--- config.mk ---
export PLATFORM = ihp-sg13g2
export DESIGN_NAME = input_port_router
export DESIGN_NICKNAME = d
export VERILOG_FILES = /design/src/rtl/input_port_router_pkg.sv /design/src/rtl/input_port_router_xy_route_decode.sv /design/src/rtl/input_port_router.sv
export SDC_FILE = /design/constraint.sdc
export NUM_CORES = 1
export LEC_CHECK = 0
export BUFFER_PORTS_ARGS = -buffer_cell sg13g2_buf_2
export CAP_MARGIN = 20
export CORE_ASPECT_RATIO = 1.2
export CORE_MARGIN = 25
export CORE_UTILIZATION = 45
export CTS_BUF_LIST = sg13g2_buf_8
export CTS_CLUSTER_DIAMETER = 60
export DETAILED_ROUTE_END_ITERATION = 6
export PLACE_DENSITY = 0.62
export REMOVE_ABC_BUFFERS = 1
export SETUP_SLACK_MARGIN = 0.2
export SLEW_MARGIN = 10
export SYNTH_ARGS = -nofsm -noshare
export SYNTH_HDL_FRONTEND = slang
export SYNTH_SLANG_ARGS = --single-unit
--- constraint.sdc ---
create_clock -name clk -period 2 [get_ports clk]
set_clock_uncertainty 0.05 [all_clocks]
set_input_delay 0.1 -clock clk [delete_from_list [all_inputs] [get_ports clk]]
set_output_delay 0.1 -clock clk [all_outputs]
set_load 0.01 [all_outputs]
--- src/rtl/input_port_router_pkg.sv ---
// rtl/input_port_router_pkg.sv - shared widths and direction encoding for the router input port
package input_port_router_pkg;

  localparam int NET_ADDR_W_DEF  = 4;
  localparam int BANK_ADDR_W_DEF = 8;
  localparam int DATA_W_DEF      = 32;
  localparam int NUM_DIRS        = 5;

  // Bit positions in the select/grant vectors; matches the output arbiter's ordering.
  typedef enum logic [2:0] {
    DIR_NORTH = 3'd0,
    DIR_SOUTH = 3'd1,
    DIR_EAST  = 3'd2,
    DIR_WEST  = 3'd3,
    DIR_LOCAL = 3'd4
  } dir_e;

endpackage

--- src/rtl/input_port_router_xy_route_decode.sv ---
// rtl/input_port_router_xy_route_decode.sv - XY dimension-order route decode to a one-hot target select
module xy_route_decode
  import input_port_router_pkg::*;
#(
  parameter int NET_ADDR_W = NET_ADDR_W_DEF
) (
  input  logic [NET_ADDR_W-1:0] myAddr,
  input  logic [NET_ADDR_W-1:0] dn,
  output logic [NUM_DIRS-1:0]   sel
);

  localparam int HALF = NET_ADDR_W / 2;

  logic [HALF-1:0]            dx, mx;
  logic [NET_ADDR_W-HALF-1:0] dy, my;

  assign dx = dn[HALF-1:0];
  assign dy = dn[NET_ADDR_W-1:HALF];
  assign mx = myAddr[HALF-1:0];
  assign my = myAddr[NET_ADDR_W-1:HALF];

  // X is resolved first; Y only once the packet is in the right column.
  always_comb begin
    sel = '0;
    if (dx > mx)      sel[DIR_EAST]  = 1'b1;
    else if (dx < mx) sel[DIR_WEST]  = 1'b1;
    else if (dy > my) sel[DIR_SOUTH] = 1'b1;
    else if (dy < my) sel[DIR_NORTH] = 1'b1;
    else              sel[DIR_LOCAL] = 1'b1;
  end

endmodule

--- src/rtl/input_port_router.sv ---
// rtl/input_port_router.sv - router input port: packet FIFO with fall-through head and XY route select
// Optional PKT_CHECK_EN: drop packets with readIn == writeIn and flag sticky malformedError.
module input_port_router
  import input_port_router_pkg::*;
#(
  parameter int NET_ADDR_W  = NET_ADDR_W_DEF,
  parameter int BANK_ADDR_W = BANK_ADDR_W_DEF,
  parameter int DATA_W      = DATA_W_DEF,
  parameter int DEPTH       = 4
) (
  input  logic                          clk,
  input  logic                          reset,
  input  logic [NET_ADDR_W-1:0]         myAddr,
  input  logic                          inValid,
  output logic                          inReady,
`ifdef PKT_CHECK_EN
  output logic                          malformedError,
`endif
  input  logic [NET_ADDR_W+BANK_ADDR_W-1:0] destAddrIn,
  input  logic [NET_ADDR_W-1:0]         reqAddrIn,
  input  logic                          readIn,
  input  logic                          writeIn,
  input  logic [DATA_W-1:0]             dataIn,
  output logic                          selectBit_NORTH,
  output logic                          selectBit_SOUTH,
  output logic                          selectBit_EAST,
  output logic                          selectBit_WEST,
  output logic                          selectLocal,
  input  logic                          grant_NORTH,
  input  logic                          grant_SOUTH,
  input  logic                          grant_EAST,
  input  logic                          grant_WEST,
  input  logic                          grantLocal,
  output logic [NET_ADDR_W+BANK_ADDR_W-1:0] destAddrOut,
  output logic [NET_ADDR_W-1:0]         reqAddrOut,
  output logic                          readOut,
  output logic                          writeOut,
  output logic [DATA_W-1:0]             dataOut
);

  localparam int DEST_W = NET_ADDR_W + BANK_ADDR_W;
  localparam int PTR_W  = $clog2(DEPTH);
  localparam int CNT_W  = PTR_W + 1;
  localparam logic [PTR_W-1:0] LAST_PTR = PTR_W'(DEPTH - 1);
  localparam logic [CNT_W-1:0] FULL_CNT = CNT_W'(DEPTH);

  logic [DEST_W-1:0]     memDest  [DEPTH];
  logic [NET_ADDR_W-1:0] memReq   [DEPTH];
  logic                  memRead  [DEPTH];
  logic                  memWrite [DEPTH];
  logic [DATA_W-1:0]     memData  [DEPTH];

  logic [PTR_W-1:0]    wrPtr, rdPtr;
  logic [CNT_W-1:0]    count;
  logic                notEmpty, push, store, pop;
  logic [NUM_DIRS-1:0] route, sel, grants;

  assign inReady  = (count != FULL_CNT);
  assign notEmpty = (count != '0);
  assign push     = inValid && inReady;

`ifdef PKT_CHECK_EN
  assign store = push && (readIn != writeIn);

  always_ff @(posedge clk) begin
    if (reset)                              malformedError <= 1'b0;
    else if (push && (readIn == writeIn))   malformedError <= 1'b1;
  end
`else
  assign store = push;
`endif

  xy_route_decode #(.NET_ADDR_W(NET_ADDR_W)) uRouteDecode (
    .myAddr (myAddr),
    .dn     (memDest[rdPtr][DEST_W-1 -: NET_ADDR_W]),
    .sel    (route)
  );

  // Decoder output is meaningless on a stale slot, so gate it with occupancy.
  assign sel = notEmpty ? route : '0;

  assign selectBit_NORTH = sel[DIR_NORTH];
  assign selectBit_SOUTH = sel[DIR_SOUTH];
  assign selectBit_EAST  = sel[DIR_EAST];
  assign selectBit_WEST  = sel[DIR_WEST];
  assign selectLocal     = sel[DIR_LOCAL];

  always_comb begin
    grants            = '0;
    grants[DIR_NORTH] = grant_NORTH;
    grants[DIR_SOUTH] = grant_SOUTH;
    grants[DIR_EAST]  = grant_EAST;
    grants[DIR_WEST]  = grant_WEST;
    grants[DIR_LOCAL] = grantLocal;
  end

  assign pop = |(sel & grants);

  assign destAddrOut = notEmpty ? memDest[rdPtr]  : '0;
  assign reqAddrOut  = notEmpty ? memReq[rdPtr]   : '0;
  assign readOut     = notEmpty ? memRead[rdPtr]  : 1'b0;
  assign writeOut    = notEmpty ? memWrite[rdPtr] : 1'b0;
  assign dataOut     = notEmpty ? memData[rdPtr]  : '0;

  always_ff @(posedge clk) begin
    if (store) begin
      memDest[wrPtr]  <= destAddrIn;
      memReq[wrPtr]   <= reqAddrIn;
      memRead[wrPtr]  <= readIn;
      memWrite[wrPtr] <= writeIn;
      memData[wrPtr]  <= dataIn;
    end
  end

  always_ff @(posedge clk) begin
    if (reset) begin
      wrPtr <= '0;
      rdPtr <= '0;
      count <= '0;
    end else begin
      if (store) wrPtr <= (wrPtr == LAST_PTR) ? '0 : wrPtr + PTR_W'(1);
      if (pop)   rdPtr <= (rdPtr == LAST_PTR) ? '0 : rdPtr + PTR_W'(1);
      case ({store, pop})
        2'b10:   count <= count + CNT_W'(1);
        2'b01:   count <= count - CNT_W'(1);
        default: count <= count;
      endcase
    end
  end

endmodule

**After elaboration in Yosys (flattened, before gate mapping)**

Memories as Yosys holds them, arrays and structs flattened. A register that Yosys moved wholly into a read port is not among the register bits.
Cells that the tools add are included.
Widths: inputs -> output; s select.

- Register bits: 7
- Memory bits (writable): 200
- Input bits: 62
- Output and inout port bits: 56
- Word-level logic and storage cells: 58
- Memories: 5

Memories:

| name | depth | bits a word | rd ports | clocked after Yosys merged registers in | write ports | RTL line | text |
|---|---|---|---|---|---|---|---|
| memData | 4 | 32 | 1 | 1 | 1 | input_port_router.sv:51 | `logic [DATA_W-1:0] memData [DEPTH];` |
| memDest | 4 | 12 | 1 | 1 | 1 | input_port_router.sv:47 | `logic [DEST_W-1:0] memDest [DEPTH];` |
| memReq | 4 | 4 | 1 | 1 | 1 | input_port_router.sv:48 | `logic [NET_ADDR_W-1:0] memReq [DEPTH];` |
| memRead | 4 | 1 | 1 | 1 | 1 | input_port_router.sv:49 | `logic memRead [DEPTH];` |
| memWrite | 4 | 1 | 1 | 1 | 1 | input_port_router.sv:50 | `logic memWrite [DEPTH];` |

- Add/subtract/negate cells: 4
- $lt $le $gt $ge: 4
- Equal/unequal tests: 5
- Muxes and demuxes: 32
- Bitwise operators: 1
- Reductions and logical operators: 4

Operators by type and width:

| kind | count |
|---|---|
| $mux 32 | 1 |
| $mux 2 | 15 |
| $mux 1 | 12 |
| $mux 12 | 1 |
| $eq 2x2->1 const B | 3 |
| $pmux 3 s2 | 1 |
| $and 5x5->5 | 1 |
| $mux 5 | 1 |
| $reduce_or 5->1 | 1 |
| $add 2x1->2 const B | 2 |
| $gt 2x2->1 | 2 |
| $lt 2x2->1 | 2 |
| $mux 4 | 1 |
| $add 3x1->3 const B | 1 |
| $ne 3x3->1 const B | 1 |
| $reduce_bool 3->1 | 1 |
| $sub 3x1->3 const B | 1 |
| $eq 2x1->1 const B | 1 |
| $reduce_bool 2->1 | 1 |
| $logic_and 1x1->1 | 1 |

**Longest topological paths before layout**

- Depth after elaboration: 10
- Mapped depth: 11
- Gate-level depth less buffers: 8

**Modules after synthesis**

From an unflattened synthesis, not the netlist that was laid out.

- Cell total of the unflattened synthesis: 641
- Area total of the unflattened synthesis: 18328.9 um2

By module, submodules not included:

| module | times used | cells each | area an instance (um2) | sequential area each (um2) |
|---|---|---|---|---|
| input_port_router | 1 | 619 | 18111.2 | 10238.7 |
| xy_route_decode | 1 | 22 | 217.7 | 0.0 |

**Least setup slack after synthesis**

Ideal clock, no wire load.

- Path kind: register to register
- Start: reg (tool-made name)
- End: reg count[2]
- Setup time: 124 ps
- Arrival time: 1518 ps
- Required time: 1826 ps
- Slack: 308 ps
- Cell stages (with the launch flop): 12
- Path buffers: 3
- Clock period less this slack: 1692 ps
- Cells stage by stage: dfrbpq_1 > buf_16 > mux4_1 > buf_4 > xnor2_1 > or4_1 > buf_8 > nor3_2 > nor4_2 > mux2_1 > or2_1 > a21oi_2

RTL lines:

| what | RTL line | text |
|---|---|---|
| end signal: assignment | input_port_router.sv:124 | `2'b10: count <= count + CNT_W'(1);` |
| end signal: assignment | input_port_router.sv:125 | `2'b01: count <= count - CNT_W'(1);` |
| end signal: assignment | input_port_router.sv:126 | `default: count <= count;` |
| end: declaration | input_port_router.sv:54 | `logic [CNT_W-1:0] count;` |

==> reports/metrics.yaml <==
status: "finished clean"
cts-root-buf: "buf_8"
die_h_um: 265.2
die_w_um: 229.3
grt_start_max_net_pins: 9
synth_area_leaders: "dfrbpq_1, mux2_1, mux4_1"
grt_pass1_vias: 6871
initial_core_util_pct: 45.93
finalCriticalPeriod_ns: 1.724
layout_worst_path_cycle_share_pct: 86.18
synthCells: 631
slew_headroom_pct: 87.37
h-tree-depth: 2
crit_required_ns: 2.09
cts_sinks: 209
yosys.cell_types.count: 33
arrival_ns: 1.81
numCtsBuffers: 32
cap_violations: 0
p_leak_uw: 1.148
timing.fmax_mhz: 580.2
synth_area_um2: 17360
worst_setup_path_end_kind: "flip-flop"
groute.usage.overall_pct: 7.059
p_comb_share_pct: 28.8
ant_nets: 0
worst_slack_ns: 0.2765
pwr-share-seq_pct: 56.6
place_ws_ns: 0.1267
dp_hpwl_um: 24800
p_int_uw: 12180
netlist.area_leader.share_pct: 58.98
max-vdd-ir-drop_mv: 10.30
cts_tree: "built"
power_frac_clock_pct: 14.6
sw_frac_of_total_pct: 22.08
drt_first_pass_iters: 4
ios: 118
coreArea_um2: 37800
post_drt_wl_per_cell_um: 30.09
num_rows: 56
drv_fanout: 0
ys_seq_area_share_pct: 58.98
yosys.area.top_type: "dfrbpq_1"
yosys_warnings: 1
synth_flop_cell: "dfrbpq_1"
drt-total-wl_um: 32250
hold_viol: 0
drive_gt1_share_pct: 17.44
port-buffer-count: 117
diodes: 0
num_tap_cells: 0
min_path_type: "primary input to flip-flop"
syn_to_final_growth_pct: 25.80
nNetsFinal: 1131
clk_latency_ns: 0.27
via_count: 5978
path_class: "flip-flop to flip-flop"
gp_congestion: 0.5441
final_max_slew_viol_count: 0
clk_pin_slew_ns: 0.03
path_max_fanout: 4
die-area_um2: 60800
worst_pin_slew_ns: 0.3166
p_per_area_nw_per_um2: 715.7
drt_iter0_markers: 209
cts_buffer_depth: 3
drt-vias-per-instance: 5.576
fin_cells: 1072
ys_seq_elements: 209
grt-ovfl-total: 0
drc: 0
power_switching_uw: 3451
setup_viol: 0
syn_area_per_cell_um2: 27.51
grt_antenna_before_repair: 0
grt_pass1_wl_um: 49600
rsz0062_at_grt: "false"
dpl.cell_count: 974
startpoint_type: "flip-flop"
-- state kept, by name, indices dropped and copies added, names as in the netlist, named ones only --
register / flops
memDest: 48
memWrite: 4
wrPtr: 2
memReq: 16
count: 3
memRead: 4
memData: 128
rdPtr: 2
-- placed cells by master (no fill, tap or decap) --
master	instances
tiehi	209
dfrbpq_1	207
mux2_1	203
buf_2	133
nor2b_1	55
buf_1	51
mux4_1	50
dlygate4sd3_1	50
buf_8	36
nor2_1	13
inv_1	10
buf_4	6
nor3_1	5
nand2_1	5
or2_1	4
xnor2_1	4
a21oi_1	3
and2_1	3
o21ai_1	2
a21o_1	2
or4_1	2
a21oi_2	2
nand3_1	2
nor3_2	2
dfrbpq_2	2
nor2_2	1
and2_2	1
nand3b_1	1
a22oi_1	1
nor4_1	1
nor4_2	1
nor2b_2	1
xor2_1	1
nand2b_1	1
nand2_2	1
inv_2	1
-- cells by family (layout without fill, tap and decap cells) --
| logic type | Yosys count | in the layout | share of synthesized area, % |
|---|---|---|---|
| other | 1 | 209 | 0.04181 |
| AO/OA/AOI/OAI | 10 | 10 | 0.6060 |
| multiplexers | 253 | 253 | 32.19 |
| flip-flops | 209 | 209 | 58.98 |
| XOR/XNOR | 5 | 5 | 0.4181 |
| AND/OR/NAND/NOR | 99 | 99 | 5.226 |
| buffers and inverters | 54 | 287 | 2.540 |
-- worst max-delay path: stages, from the launching register on --
cell and delay, ns:
dfrbpq_2 0.23, mux4_1 0.27, and2_2 0.11, or4_1 0.23
buf_4 0.10, nor3_2 0.09, nor4_2 0.06, buf_2 0.10
buf_1 0.08, mux2_1 0.14, nand2_2 0.06, a21oi_2 0.07
-- power by group through the flow --
stage / clock (uW) / sequential [uW] / combinational (uW)
3_3_place_gp: 0 / 8810 / 4290
3_5_place_dp: 0 / 8900 / 4380
4_1_cts: 2320 / 8850 / 4520
5_1_grt: 2470 / 9000 / 4920
2_1_floorplan: 0 / 8720 / 3270
6_report: 2280 / 8850 / 4510
-- path summary, 6_finish.rpt --
path,startpoint,endpoint,slack [ns],cells after the start
max,flip-flop,count[2]$_SDFFE_PP0P_,0.28,11
min,dataIn[31],memData[0][31]$_DFFE_PP_,0.03,2
max reg2reg,flip-flop,count[2]$_SDFFE_PP0P_,0.28,11
min reg2reg,memData[1][14]$_DFFE_PP_,memData[1][14]$_DFFE_PP_,0.27,1
-- layout make-up --
type	count	area, um^2
Timing Repair Buffer	242	2527
Clock inverter	3	18.14
Fill cell	1900	15960
Multi-Input combinational cell	367	6690
Inverter	8	43.55
Clock buffer	34	802.0
Tie cell	209	1517
Sequential cell	209	10240
-- synth_stat cells, types with 3 or more instances --
cell,instances
buf_1,42
a21oi_1,4
mux4_1,50
or2_1,4
nor2_1,14
xnor2_1,4
nand2_1,5
and2_1,3
nor2b_1,55
mux2_1,203
nor3_1,6
inv_1,8
dfrbpq_1,209
-- per-stage QoR --
stage          hold slack [ns]  setup TNS [ns]  area (um^2)  total power [uW]  util [%]
2_1_floorplan          0.09990         -153.98        18470             12000         -
3_3_place_gp            0.2406               0        20050             13100     53.03
3_5_place_dp            0.2511               0        20050             13280     53.03
4_1_cts               0.003546               0        21740             15690     57.53
5_1_grt               0.002640               0        21840             16380     57.78
6_report               0.02665               0        21840             15630     57.78
-- layer usage --
layer,up-vias,wire [um],share of wire (%),track usage [%]
Metal1,3183,-,-,-
Metal3,41,14540,45,11.52
Metal5,-,0,0,0
Metal2,2754,17520,54,17.26
Metal4,0,194,0.60,0.01449
-- timing repair --
item | in CTS | in global routing
setup buffers | 3 | 8
hold endpoints to repair | 176 | 0
resized for setup | 14 | 7
setup endpoints to repair | 37 | 31
hold buffers | 50 | 0
pin swaps | 1 | 1
No activity file was read; power rests on OpenSTA's default activity.
